## src/rtl/mips_reg_scoreboard.sv

```systemverilog
// Issue-side register scoreboard: tracks in-flight register writes, stalls on
// RAW/WAW hazards and flags same-cycle writeback bypass for decode.

module mips_reg_sb_cell (
  input  logic clk,
  input  logic rst,
  input  logic flush,
  input  logic set,
  input  logic clr,
  output logic pend_q,
  output logic pend_d
);
  // A new producer keeps the register pending even if the old value retires now.
  always_comb pend_d = flush ? 1'b0 : set ? 1'b1 : clr ? 1'b0 : pend_q;

  always_ff @(posedge clk or posedge rst)
    if (rst) pend_q <= 1'b0;
    else     pend_q <= pend_d;
endmodule

module mips_reg_scoreboard #(
  parameter int NREG = 32,
  parameter int AW   = 5,
  parameter int CNTW = 32
) (
  input  logic            clk,
  input  logic            rst,
  input  logic            flush_i,
  input  logic            issue_valid_i,
  output logic            issue_ready_o,
  input  logic [AW-1:0]   rs_addr_i,
  input  logic            rs_used_i,
  input  logic [AW-1:0]   rt_addr_i,
  input  logic            rt_used_i,
  input  logic [AW-1:0]   rd_addr_i,
  input  logic            rd_we_i,
  input  logic            wb_we_i,
  input  logic [AW-1:0]   wb_addr_i,
  output logic            fwd_rs_o,
  output logic            fwd_rt_o,
  output logic [NREG-1:0] pending_o,
  output logic [AW:0]     pending_cnt_o,
  output logic [CNTW-1:0] stall_cnt_o
);
  logic [NREG-1:0] pend, pend_nxt, wb_hit, busy, set_v;
  logic            raw_rs, raw_rt, waw, fire;
  logic [AW:0]     cnt_nxt;

  assign pend[0]     = 1'b0;
  assign pend_nxt[0] = 1'b0;
  assign wb_hit[0]   = 1'b0;
  assign set_v[0]    = 1'b0;

  genvar r;
  generate
    for (r = 1; r < NREG; r++) begin : g_reg
      assign wb_hit[r] = wb_we_i && (wb_addr_i == AW'(r));
      assign set_v[r]  = fire && rd_we_i && (rd_addr_i == AW'(r));
      mips_reg_sb_cell u_cell (
        .clk    (clk),
        .rst    (rst),
        .flush  (flush_i),
        .set    (set_v[r]),
        .clr    (wb_hit[r]),
        .pend_q (pend[r]),
        .pend_d (pend_nxt[r])
      );
    end
  endgenerate

  assign busy   = pend & ~wb_hit;
  assign raw_rs = rs_used_i && busy[rs_addr_i];
  assign raw_rt = rt_used_i && busy[rt_addr_i];
  assign waw    = rd_we_i && (rd_addr_i != '0) && busy[rd_addr_i];

  assign issue_ready_o = !flush_i && !raw_rs && !raw_rt && !waw;
  assign fire          = issue_valid_i && issue_ready_o;

  assign fwd_rs_o  = rs_used_i && pend[rs_addr_i] && wb_hit[rs_addr_i];
  assign fwd_rt_o  = rt_used_i && pend[rt_addr_i] && wb_hit[rt_addr_i];
  assign pending_o = pend;

  always_comb begin
    cnt_nxt = '0;
    for (int i = 0; i < NREG; i++)
      cnt_nxt = cnt_nxt + {{AW{1'b0}}, pend_nxt[i]};
  end

  always_ff @(posedge clk or posedge rst)
    if (rst) pending_cnt_o <= '0;
    else     pending_cnt_o <= cnt_nxt;

  always_ff @(posedge clk or posedge rst)
    if (rst)
      stall_cnt_o <= '0;
    else if (issue_valid_i && !issue_ready_o && (stall_cnt_o != '1))
      stall_cnt_o <= stall_cnt_o + CNTW'(1);
endmodule

```

## config.mk

```make
export PLATFORM = asap7
export DESIGN_NAME = mips_reg_scoreboard
export DESIGN_NICKNAME = d
export VERILOG_FILES = /design/src/rtl/mips_reg_scoreboard.sv
export SDC_FILE = /design/constraint.sdc
export NUM_CORES = 1
export LEC_CHECK = 0
export ABC_CLOCK_PERIOD_IN_PS = 1100
export BUFFER_PORTS_ARGS = -buffer_cell BUFx3_ASAP7_75t_R
export CAP_MARGIN = 20
export CORE_ASPECT_RATIO = 1.75
export CORE_MARGIN = 3
export CORE_UTILIZATION = 60
export CORNER = TC
export DETAILED_ROUTE_END_ITERATION = 10
export HOLD_SLACK_MARGIN = 15.0
export PLACE_DENSITY = 0.87
export SKIP_CTS_REPAIR_TIMING = 1
export SLEW_MARGIN = 20
export SYNTH_ARGS = -nofsm -noshare
export SYNTH_HDL_FRONTEND = slang
export SYNTH_SLANG_ARGS = --single-unit
```

## constraint.sdc

```tcl
# times in ps, capacitances in fF
create_clock -name clk -period 1100 [get_ports clk]
set_clock_uncertainty 20 [all_clocks]
set_input_delay 55 -clock clk [delete_from_list [all_inputs] [get_ports clk]]
set_output_delay 55 -clock clk [all_outputs]
set_load 5 [all_outputs]
```

# == Yosys cells after proc, flatten, opt, wreduce, memory -nomap -nowiden ==
# Index checks and enable logic that the tools add are counted.
# word_totals
regBits,69
in_bits,28
output_inout_bits,73
word_cells,322
# op_classes
addsub,31
magnitude_cmp,3
n_eq_ne,63
muxes,107
bitwise,2
reduce_logical,83
# ops
operator,n
$eq A5 B5 Y1 const B,32
$add A6 B1 Y6,25
$mux W1,100
$eq A5 B4 Y1 const B,16
$logic_and A1 B1 Y1,77
$eq A5 B3 Y1 const B,8
$bmux W1 S5,7
$add A32 B1 Y32 const B,1
$and A32 B32 Y32,1
$ne A32 B32 Y1 const B,1
$not A32 Y32,1
$eq A5 B2 Y1 const B,4
$lt A5 B6 Y1 const B,3
$eq A5 B1 Y1 const B,2
$add A5 B1 Y6,1
$add A4 B1 Y5,1
$logic_not A1 Y1,5
$reduce_bool A5 Y1,1
$add A3 B1 Y4,1
$add A2 B1 Y3,1
$add A1 B1 Y2,1

# == Longest topological paths before layout ==
# Gate-level depths: netlist (run 1).
# logic_depth
word_depth,46
ltp_mapped,31
mapped_depth_nobuf,27

# == Hierarchy ==
# Synthesis (run 1) repeated with hierarchy kept, for this count alone.
# hier_totals
cells_unflattened,940
area_unflattened_um2,100.646
# modules_own_cells
mod,instances,cells_each,area_per_inst_um2,seq_area_each_um2
mips_reg_scoreboard,1,723,77.595,14.026
mips_reg_sb_cell,31,7,0.744,0.379

# == Least setup slack after synthesis (run 1) ==
# OpenSTA, ideal clock, no wires.
# synth_timing
path_kind,in2reg
startpoint,input wb_we_i
endpoint,register pending_cnt_o[3]
setup_ps,18.9
arrival_ps,934.8
required_ps,1061.1
slack_ps,126.4
stages,31
path_buffers,4
cell_sequence,BUFx4f > AND2x4 > BUFx4f > AND4x1 > OR3x1 > OA211x2 > OR3x1 > AO32x1 > OA222x2 > BUFx6f > BUFx4f > NAND2x1 > OAI22x1 > FAx1 > INVx1 > FAx1 > INVx1 > FAx1 > INVx1 > FAx1 > INVx1 > FAx1 > INVx1 > FAx1 > INVx1 > FAx1 > INVx1 > FAx1 > FAx1 > XNOR2x2 > XNOR2x2
# synth_between
elab_cells_between_ends,204
cone_classes,add/sub (30); mux (99); bitwise (2); reduce/logical (73)
# synth_rtl
item,line_no,source
start: declaration,37,"input logic wb_we_i,"
$logic_and A1 B1 Y1,57,assign wb_hit[r] = wb_we_i && (wb_addr_i == AW'(r));
$not A32 Y32 *,71,assign busy = pend & ~wb_hit;
$and A32 B32 Y32 *,71,
$bmux W1 S5,72,assign raw_rs = rs_used_i && busy[rs_addr_i];
$mux W1 (implied by the code),72,
$logic_and A1 B1 Y1,72,
$logic_not A1 Y1,76,assign issue_ready_o = !flush_i && !raw_rs && !raw_rt && !waw;
$logic_and A1 B1 Y1 (2 in series),76,
$logic_and A1 B1 Y1 *,76,
net issue_ready_o,30,"output logic issue_ready_o,"
$logic_and A1 B1 Y1 *,77,assign fire = issue_valid_i && issue_ready_o;
$logic_and A1 B1 Y1 * (2 in series),58,assign set_v[r] = fire && rd_we_i && (rd_addr_i == AW'(r));
$mux W1 * (2 in series),14,always_comb pend_d = flush ? 1'b0 : set ? 1'b1 : clr ? 1'b0 : pend_q;
net g_reg[26].u_cell.pend_d,11,output logic pend_d
$add A6 B1 Y6 * (6 in series),86,"cnt_nxt = cnt_nxt + {{AW{1'b0}}, pend_nxt[i]};"
net cnt_nxt[3],47,logic [AW:0] cnt_nxt;
end signal: assignment,91,else pending_cnt_o <= cnt_nxt;
end: declaration,42,"output logic [AW:0] pending_cnt_o,"
# Mark *: on every way through the listed nets, which the timed path passes. The rest lies on a longest branch. The select of a mux whose other input is x is not followed.
# A chain may end at the register's enable or synchronous reset.

# == Worst setup path in the final report (run 1) ==
# layout_timing
startpoint,input wb_addr_i[2]
endpoint,register pending_cnt_o[3]
# layout_between
elab_cells_between_ends,235
cone_classes,add/sub (30); eq/ne (31); mux (99); bitwise (2); reduce/logical (73)
# layout_rtl
item,line_no,source
start: declaration,38,"input logic [AW-1:0] wb_addr_i,"
$eq A5 B1 Y1 (tied with other cells),57,
$logic_and A1 B1 Y1,57,
$not A32 Y32,71,
$and A32 B32 Y32,71,
$bmux W1 S5,72,
$mux W1 (implied by the code),72,
$logic_and A1 B1 Y1,72,
$logic_not A1 Y1,76,
$logic_and A1 B1 Y1 (3 in series),76,
$logic_and A1 B1 Y1,77,
$logic_and A1 B1 Y1 (2 in series),58,
$mux W1 * (2 in series),14,
net g_reg[6].u_cell.pend_d,11,
$add A5 B1 Y6 *,86,
$add A6 B1 Y6 * (25 in series),86,
net cnt_nxt[3],47,
# Marks and branches as above.

==> impl_metrics.tcl, run 1 <==
set metrics [dict create \
    status "finished, final reports clean" \
    dominantRegCellSynth "DFFASRHQNx1" \
    switching_power_uw 74.69 \
    hpwl_mm 2.500 \
    ir_drop_mv 1.252 \
    cts.sinks 68 \
    start_util_pct 61.84 \
    layout_common_cells "127 x INVx1, 107 x BUFx3, 68 x DFFASRHQNx1, 68 x TIEHIx1, 51 x OR3x1" \
    fp.dieW_microns 15.66 \
    ys_ff_latch 68 \
    power.density_mw_per_mm2 1741 \
    synth_area_sq_um 97.91 \
    required_ps 1123 \
    cts-root-buf "BUFx4" \
    die-area_sq_um 358.5 \
    synth.distinct_cells 46 \
    fin_tns_setup_ps 0 \
    routed_wirelength_mm 3.030 \
    rows 61 \
    drive_gt1_share_pct 29.28 \
    cp-end-kind "register" \
    wl_m2_microns 707 \
    post-route-drc-count 0 \
    clock_latency_ps 64 \
    tightest_slew_ps 231.8 \
    antenna_left 0 \
    switching_share_pct 38.97 \
    grt_pass1_vias 7676 \
    fillers 878 \
    multiInputGateArea_sq_um 60.17 \
    grt_first_pass_wirelength_mm 4.403 \
    track_usage_pct 9.748 \
    cts_tree "built" \
    clkPwrFrac_pct 36.3 \
    grt-ovfl-total 0 \
    startpoint_type "input pin" \
    power_frac_seq_pct 29.7 \
    finalMaxSlewViolations 0 \
    nets 960 \
    cp.arrival_ps 1044 \
    hold_class "in -> async" \
    relSlewSlack_pct 27.56 \
    crit_path_start "wb_addr_i[2]" \
    clockBufferDepth 2 \
    p_total_uw 191.6 \
    slowest_delay_ps 87 \
    m4WireLength_microns 439 \
    synth.avg_cell_area_sq_um 0.1224 \
    dpl_cell_area_sq_um 107.5 \
    grt_start_max_net_pins 69 \
    wl_per_cell_microns 2.930 \
    drtPass1Iterations 4 \
    top_layer_used "M7" \
    port_buffers 98 \
    path_cells "BUFx3 > INVx1 > AND3x1 > AO21x1 > OA21x2 > OA211x2 > AND5x1 > OA222x2 > AND4x2 > AO32x1 > FAx1 > INVx1 > FAx1 > FAx1 > FAx1 > INVx1 > FAx1 > INVx1 > FAx1 > INVx1 > FAx1 > FAx1 > XNOR2x2 > XNOR2x2" \
    final_cell_area_sq_um 110.1 \
    gp_congestion 0.6550 \
    async_reset_ff_share_pct 100.0 \
    rsz0062_at_grt "no" \
    h-tree-depth 3 \
    antenna_cells 0 \
    seq_area_frac_synth_pct 26.33 \
    coreArea_sq_um 158.3 \
    area_delta_synth_final_pct 12.40 \
    finalWorstPathRequiredPeriod_ps 1021 \
    drv_cap 0 \
    wl_m3_mm 1.555 \
    die_h_microns 22.90 \
    regArea_sq_um 25.78 \
    ios 101 \
    max_freq_ghz 0.9796 \
    slowest_stage "FAx1" \
    drtIter0Drc 255 \
    layout_commonest_cell "INVx1" \
    r2r_start "g_reg[15].u_cell.pend_q" \
    intPower_uw 116.9 \
    setup_ws_ps 79.13 \
    numCtsBuffers 9 \
    setup_violations 0 \
    worstSetupPathType "in -> reg" \
    finalCritPeriodShare_pct 92.81 \
    vias 8468 \
    via_per_inst 8.190 \
    place_ws_ps 28.12 \
    hold_viol_final 0 \
    p_comb_share_pct 34.0 \
    syn_inst 800 \
    clkTransAtPathRegs_ps 14 \
    cpMostUsedCell "FAx1" \
    critPathMaxFanout 15 \
    yosysWarnings 1 \
    p_leak_uw 0.09117 \
]
==> cell type report <==
cell class,instances,area share (%)
Clock buffer,12,1.987
Clock inverter,3,0.2252
Inverter,128,5.101
Multi-Input combinational cell,523,54.68
Sequential cell,68,23.42
Tap cell,122,3.233
Tie cell,70,2.782
Timing Repair Buffer,108,8.572
==> synth_stat cells (2+ instances only) <==
cell	count	area share, %
AND2x2	34	3.0
AND3x1	26	2.3
AND4x1	21	2.2
AND5x1	9	1.1
AO21x1	22	2.0
AO221x1	9	1.3
AO22x1	4	0.54
AO31x2	5	1.2
AO32x1	32	3.8
AOI211x1	7	1.3
AOI21x1	11	1.3
AOI221x1	4	0.83
BUFx2	66	4.9
BUFx3	5	0.45
BUFx4f	5	0.60
BUFx6f	3	0.45
DFFASRHQNx1	68	26
FAx1	24	5.0
INVx1	128	5.7
MAJx2	2	0.27
NAND2x1	45	4.0
NOR2x1	34	3.0
NOR3x1	4	0.66
OA211x2	27	3.2
OA21x2	17	1.8
OA221x2	2	0.48
OA22x2	4	0.60
OA33x2	6	0.89
OAI21x1	8	0.95
OAI22x1	11	1.6
OR2x2	23	2.1
OR3x1	51	4.6
OR4x1	26	2.7
OR5x1	12	1.4
XNOR2x1	18	3.2
XNOR2x2	16	2.6
XOR2x2	2	0.33
==> critical path: cells and delay by family <==
family / cells / cell delay (ps)
adders and majority gates: 8 / 424
AOI/OAI and AO/OA: 5 / 183
and+or+nand+nor: 3 / 150
buffers and inverters: 6 / 149
xor gates and xnor gates: 2 / 73
==> path summary, 6_finish.rpt <==
path | endpoint | slack [ps] | cells after the start
max in group asynchronous | g_reg[29].u_cell.pend_q | 973 | 3
worst max-delay path | pending_cnt_o[3] | 79 | 24
worst min register to register | stall_cnt_o[31] | 41 | 1
worst min-delay path | g_reg[22].u_cell.pend_q | 16 | 3
worst max register to register | pending_cnt_o[3] | 87 | 23
min in group clk | g_reg[28].u_cell.pend_q | 31 | 3
==> per-layer routing <==
layer	GRT usage, %	up-vias
M1	-	2856
M2	15.67	4446
M3	21.30	936
M4	4.039	218
M5	5.917	6
M6	0.01683	6
M7	0.6993	-
==> per-stage QoR <==
step | cells | hold WS [ps] | utilization [%]
after global routing | 1034 | 19.82 | 69.52
after global placement | 1018 | 39.82 | 67.93
final | 1034 | 15.88 | 69.52
after floorplan | 868 | 36.58 | -
after CTS | 1033 | 9.561 | 69.47
after detailed placement | 1018 | 40.11 | 67.93
==> state kept, by name (all words and copies together) (netlist names) <==
register,flops
g.u_cell.pend_q,31
stall_cnt_o,32
pending_cnt_o,5
==> power by group through the flow <==
| stage | Sequential, uW | Clock, uW | Combinational, uW |
|---|---|---|---|
| detailed placement | 57.9 | 0 | 64.4 |
| floorplan | 57.0 | 0 | 50.5 |
| global route | 57.4 | 72.0 | 67.4 |
| global placement | 57.9 | 0 | 64.1 |
| CTS | 57.1 | 70.1 | 64.6 |
| finish | 57.0 | 69.6 | 65.1 |
==> cell families (layout without fill, tap and decap cells) <==
logic type	after synthesis	count (layout)	synth area share, %
AND/OR/NAND/NOR	288	288	27.52
buffers and inverters	207	251	12.12
AO/OA/AOI/OAI	173	173	22.50
flip-flops	68	68	26.33
XOR/XNOR	36	36	6.165
adder cells (fa/ha/maj)	26	26	5.272
other	2	70	0.08935
Power figures use the tool's default switching activity.
==> inputs of run 2 (changes only) <==
--- a/config.mk
+++ b/config.mk
@@ -7,7 +7,6 @@
 export LEC_CHECK = 0
 export ABC_CLOCK_PERIOD_IN_PS = 1100
 export BUFFER_PORTS_ARGS = -buffer_cell BUFx3_ASAP7_75t_R
-export CAP_MARGIN = 20
 export CORE_ASPECT_RATIO = 1.75
 export CORE_MARGIN = 3
 export CORE_UTILIZATION = 60
@@ -19,4 +18,6 @@
 export SLEW_MARGIN = 20
 export SYNTH_ARGS = -nofsm -noshare
 export SYNTH_HDL_FRONTEND = slang
+export SYNTH_HIERARCHICAL = 1
+export SYNTH_MINIMUM_KEEP_SIZE = 0
 export SYNTH_SLANG_ARGS = --single-unit
==> run 2 against run 1 <==
Combinational power down 6.9%. Area after synthesis up 2.8%. Total power down 15%. Worst hold slack better by 9.3 ps. Clock-buffer cell count down 1. Cell area up 9.2%. Register-to-register slack worse by 60 ps. Wire length down 0.73%. Sequential share of layout area down 2.0 points. Largest cell class unchanged. Critical path depth up 4. Sequential cell count unchanged. Synthesized cell count up 18%.
==> impl_metrics.tcl, run 2 <==
set metrics [dict create \
    fp.dieW_microns 15.79 \
    hold_viol_final 0 \
    slowest_delay_ps 81 \
    drtIter0Drc 374 \
    numCtsBuffers 9 \
    wl_per_cell_microns 2.404 \
    relSlewSlack_pct 38.74 \
    synth_area_sq_um 100.6 \
    dpl_cell_area_sq_um 117.3 \
    synth_top_area_share_pct 25.61 \
    required_ps 1133 \
    cpMostUsedCell "FAx1" \
    drv_cap 0 \
    antenna_left 0 \
    holdWs_ps 25.13 \
    critPathMaxFanout 5 \
    r2r_start "g_reg[2].u_cell/pend_q" \
    finalWorstPathRequiredPeriod_ps 1074 \
    ys_ff_latch 68 \
    cts-root-buf "BUFx4" \
    h-tree-depth 3 \
    cp.arrival_ps 1106 \
    ir_drop_mv 1.279 \
    synth.top_cells.by_area "DFFASRHQNx1 26%, INVx1 10%, AND3x1 7.0%, XNOR2x2 6.1%, FAx1 4.9%" \
    setup_violations 0 \
    track_usage_pct 9.522 \
    cp-end-kind "register" \
    dominantRegCellSynth "DFFASRHQNx1" \
    cts_tree "built" \
    worstSetupPathType "reg -> reg" \
    finalCritPeriodShare_pct 97.60 \
    max_freq_ghz 0.9315 \
    antenna_cells 0 \
    p_leak_uw 0.1114 \
    cts.sinks 68 \
    grt_first_pass_wirelength_mm 4.361 \
    synth_commonest_cells "238 x INVx1, 80 x AND3x1, 68 x DFFASRHQNx1, 53 x AND2x2, 47 x OA21x2" \
    startpoint_type "register" \
    setup_ws_ps 26.44 \
    fin_tns_setup_ps 0 \
    min_from "flush_i" \
    largest_register "stall_cnt_o" \
    tightest_slew_ps 196.0 \
    port_buffers 98 \
    intPower_uw 95.84 \
    rows 62 \
    via_per_inst 7.263 \
    gp_congestion 0.7045 \
    clkPwrFrac_pct 31.8 \
    coreArea_sq_um 162.7 \
    layout_commonest_cell "INVx1" \
    hpwl_mm 2.516 \
    clock_latency_ps 66 \
    grt-ovfl-total 0 \
    p_comb_share_pct 37.3 \
    power.density_mw_per_mm2 1352 \
    grt_start_max_net_pins 38 \
    drtPass1Iterations 4 \
    crit_path_start "g_reg[2].u_cell/pend_q" \
    path_delay_family "adder cells" \
    top_regs "stall_cnt_o (32), g.u_cell/pend_q (31), pending_cnt_o (5)" \
    final_cell_area_sq_um 120.1 \
    place_ws_ps -57.15 \
    drive_gt1_share_pct 34.61 \
    slowest_stage "FAx1" \
    cp_num_buf_inv 7 \
    yosysWarnings 63 \
    syn_inst 940 \
    synth.distinct_cells 41 \
    synth_top_area_cell "DFFASRHQNx1" \
    layout_common_cells "233 x INVx1, 168 x BUFx3, 80 x AND3x1" \
    die_h_microns 23.13 \
    async_reset_ff_share_pct 100.0 \
    seq_area_frac_synth_pct 25.61 \
    clkTransAtPathRegs_ps 26 \
    clockBufferDepth 2 \
    switching_share_pct 40.93 \
    nets 1174 \
    power_frac_seq_pct 31.0 \
    finalMaxSlewViolations 0 \
    fillers 888 \
    yosysMostFrequentCell "INVx1" \
    area_delta_synth_final_pct 19.35 \
    post-route-drc-count 0 \
    routed_wirelength_mm 3.008 \
    vias 9086 \
    synth.avg_cell_area_sq_um 0.1071 \
    status "finished, final reports clean" \
    largest_reg_flops 32 \
    start_util_pct 61.85 \
    switching_power_uw 66.48 \
    grt_pass1_vias 8140 \
    ios 101 \
    rsz0062_at_grt "yes" \
    hold_class "in -> reg" \
    die-area_sq_um 365.3 \
]
-- run 2: cells by family (layout without fill, tap and decap cells) --
group,after synthesis,after routing,synth area share [%]
and+or+nand+nor,342,343,31.31
buffers and inverters,286,435,14.05
AOI/OAI and AO/OA,145,145,16.09
DFF,68,68,25.61
xor gates and xnor gates,40,40,6.374
other,33,70,1.434
adders and majority gates,26,26,5.128
-- run 2: path summary, 6_finish.rpt --
path | slack, ps | to | cells after the start
max | 26 | pending_cnt_o[3] | 28
min | 25 | g_reg[26].u_cell/pend_q | 3
max reg2reg | 26 | pending_cnt_o[3] | 28
min reg2reg | 39 | stall_cnt_o[31] | 1
max in group asynchronous | 945 | stall_cnt_o[0] | 6
min in group asynchronous | 27 | g_reg[3].u_cell/pend_q | 5
-- run 2: worst min-delay path: stages --
cell	delay (ps)
BUFx3	33
INVx1	15
OA21x2	20
-- run 2: per-stage QoR --
step                      util, %  instances  power (uW)
after floorplan                 -        977       93.60
after global placement      72.08       1223       110.5
after detailed placement    72.08       1223       111.0
after CTS                   73.13       1239       161.7
after global routing        73.83       1251       167.9
final                       73.83       1251       162.4
-- run 2: layer usage --
layer	GRT usage [%]	routed length, microns
M2	16.17	746
M3	21.96	1635
M4	2.634	378
M5	4.516	218
M6	0.01687	1
M7	0.7216	27
-- run 2: area by class of cell --
type	count	area (sq um)	area share, %
tap	124	3.616	3.010
clock inverter	5	0.4082	0.3398
sequential	68	25.78	21.46
clock buffer	11	1.298	1.080
tie	70	3.062	2.549
timing repair buffer	179	15.91	13.24
multi-input combinational	554	59.44	49.48
inverter	240	10.61	8.836
-- run 2: power groups by stage --
stage | sequential (uW) | clock, uW | combinational (uW)
6_report | 50.3 | 51.6 | 60.6
3_3_place_gp | 51.6 | 0 | 58.8
4_1_cts | 50.3 | 51.9 | 59.5
3_5_place_dp | 51.8 | 0 | 59.2
2_1_floorplan | 51.2 | 0 | 42.4
5_1_grt | 50.5 | 54.4 | 63.0
==> inputs of run 3 (changes only) <==
--- a/config.mk
+++ b/config.mk
@@ -12,6 +12,7 @@
 export CORE_UTILIZATION = 60
 export CORNER = TC
 export DETAILED_ROUTE_END_ITERATION = 10
+export GPL_TIMING_DRIVEN = 0
 export HOLD_SLACK_MARGIN = 15.0
 export PLACE_DENSITY = 0.87
 export SKIP_CTS_REPAIR_TIMING = 1
==> run 3 against run 2 <==
The run now ends with setup timing unresolved. Total power down 0.72%. Sequential cell count unchanged. Worst setup slack worse by 53 ps. Combinational power shrank 1%. Non-clock buffer count decreased by 23. Wire length up 1.6%. Sequential share of layout area up 0.42 points. Sequential power barely moved. Clock power decreased by 1%. Largest cell class unchanged. Highest routed layer unchanged.
==> impl_metrics.tcl, run 3 (synthesis results as in run 2) <==
set metrics [dict create \
    status "finished, violations left" \
    failed_checks "setup timing" \
    grt_start_max_net_pins 33 \
    start_util_pct 61.85 \
    holdWs_ps 24.28 \
    clkTransAtPathRegs_ps 22 \
    startpoint_type "input pin" \
    ir_drop_mv 1.343 \
    drv_cap 0 \
    worstSetupPathType "in -> reg" \
    h-tree-depth 3 \
    slowest_delay_ps 79 \
    dpl_cell_area_sq_um 114.0 \
    critPathMaxFanout 10 \
    largest_register "stall_cnt_o" \
    largest_reg_flops 32 \
    hold_class "in -> reg" \
    grt_first_pass_wirelength_mm 4.377 \
    hpwl_mm 2.543 \
    nets 1150 \
    finalWorstPathRequiredPeriod_ps 1127 \
    coreArea_sq_um 162.7 \
    setup_ws_ps -26.64 \
    port_buffers 89 \
    power.density_mw_per_mm2 1369 \
    multiInputGateArea_sq_um 59.30 \
    finalCritPeriodShare_pct 102.4 \
    cts-root-buf "BUFx4" \
    cts.sinks 68 \
    setup_violations 2 \
    antenna_left 0 \
    rows 62 \
    clockBufferDepth 2 \
    required_ps 1127 \
    rsz0062_at_grt "yes" \
    numCtsBuffers 9 \
    regArea_sq_um 25.78 \
    drtIter0Drc 262 \
    post-route-drc-count 0 \
    drive_gt1_share_pct 33.39 \
    area_delta_synth_final_pct 17.05 \
    stdcell_count 1226 \
    fin_tns_setup_ps -28.27 \
    place_inst 1191 \
    layout_commonest_cell "INVx1" \
    finalMaxSlewViolations 0 \
    via_per_inst 7.446 \
    gp_congestion 0.7507 \
    cp-end-kind "register" \
    vias 9129 \
    layout_common_cells "232 x INVx1, 106 x BUFx3, 80 x AND3x1" \
    slowest_stage "FAx1" \
    fp.dieW_microns 15.79 \
    max_freq_ghz 0.8876 \
    grt-ovfl-total 0 \
    hold_viol_final 0 \
    fillers 912 \
    grt_pass1_vias 8189 \
    track_usage_pct 9.554 \
    top_regs "stall_cnt_o (32), g.u_cell/pend_q (31), pending_cnt_o (5)" \
    cp.arrival_ps 1154 \
    cpMostUsedCell "FAx1" \
    die_h_microns 23.13 \
    clock_latency_ps 66 \
    final_cell_area_sq_um 117.8 \
    antenna_cells 0 \
    wl_per_cell_microns 2.493 \
    die-area_sq_um 365.3 \
    relSlewSlack_pct 62.02 \
    p_leak_uw 0.1065 \
    tightest_slew_ps 121.5 \
    routed_wirelength_mm 3.056 \
    cts_tree "built" \
    ios 101 \
    drtPass1Iterations 4 \
]
-- run 3: path summary, 6_finish.rpt --
kind                       cells after the start                       to                   start  slack (ps)
max                                           32         pending_cnt_o[3]            wb_addr_i[3]         -27
max in group asynchronous                      6          stall_cnt_o[24]                     rst         929
min                                            5          stall_cnt_o[31]           issue_valid_i          24
max reg2reg                                   29         pending_cnt_o[3]  g_reg[2].u_cell/pend_q         -25
min reg2reg                                    1          stall_cnt_o[31]         stall_cnt_o[31]          39
min in group asynchronous                      5  g_reg[10].u_cell/pend_q                     rst          34
-- run 3: final cells by class --
type                    instances  share of cell area, %
clock inverters                 1                0.06188
multi-input cells             553                  50.33
inverters                     240                  9.022
well taps                     124                  3.069
clock buffers                  14                  1.349
repair buffers                110                  8.354
tie cells                      70                  2.599
flip-flops and latches         68                  21.88
plain buffers                  46                  3.329
-- run 3: power breakdown --
group	switching [uW]	leakage (uW)	internal [uW]
clock network	25.3	0.00200	25.8
registers	3.06	0.00978	47.2
logic	35.7	0.0948	24.0
-- run 3: critical path: cells and delay by family --
kind	cells	cell delay, ps
fa+ha+maj	9	464
simple gates	8	264
buf+inv	11	221
xor+xnor	2	75
compound gates	2	64
-- run 3: per-stage QoR --
| step | power [uW] | util, % | setup slack, ps |
|---|---|---|---|
| finish | 161.3 | 72.40 | -26.64 |
| global route | 165.5 | 72.40 | -58.13 |
| CTS | 159.1 | 71.11 | -70.98 |
| detailed placement | 109.4 | 70.09 | -136.5 |
| global placement | 108.6 | 69.88 | -130.4 |
| floorplan | 93.60 | - | 1.900 |
-- run 3: per-layer routing --
layer	up-vias	wire length (microns)	global-route usage, %
M1	3226	-	-
M2	4758	763	15.50
M3	918	1652	22.10
M4	191	360	2.548
M5	14	240	5.309
M6	22	4	0
M7	-	35	0.7830
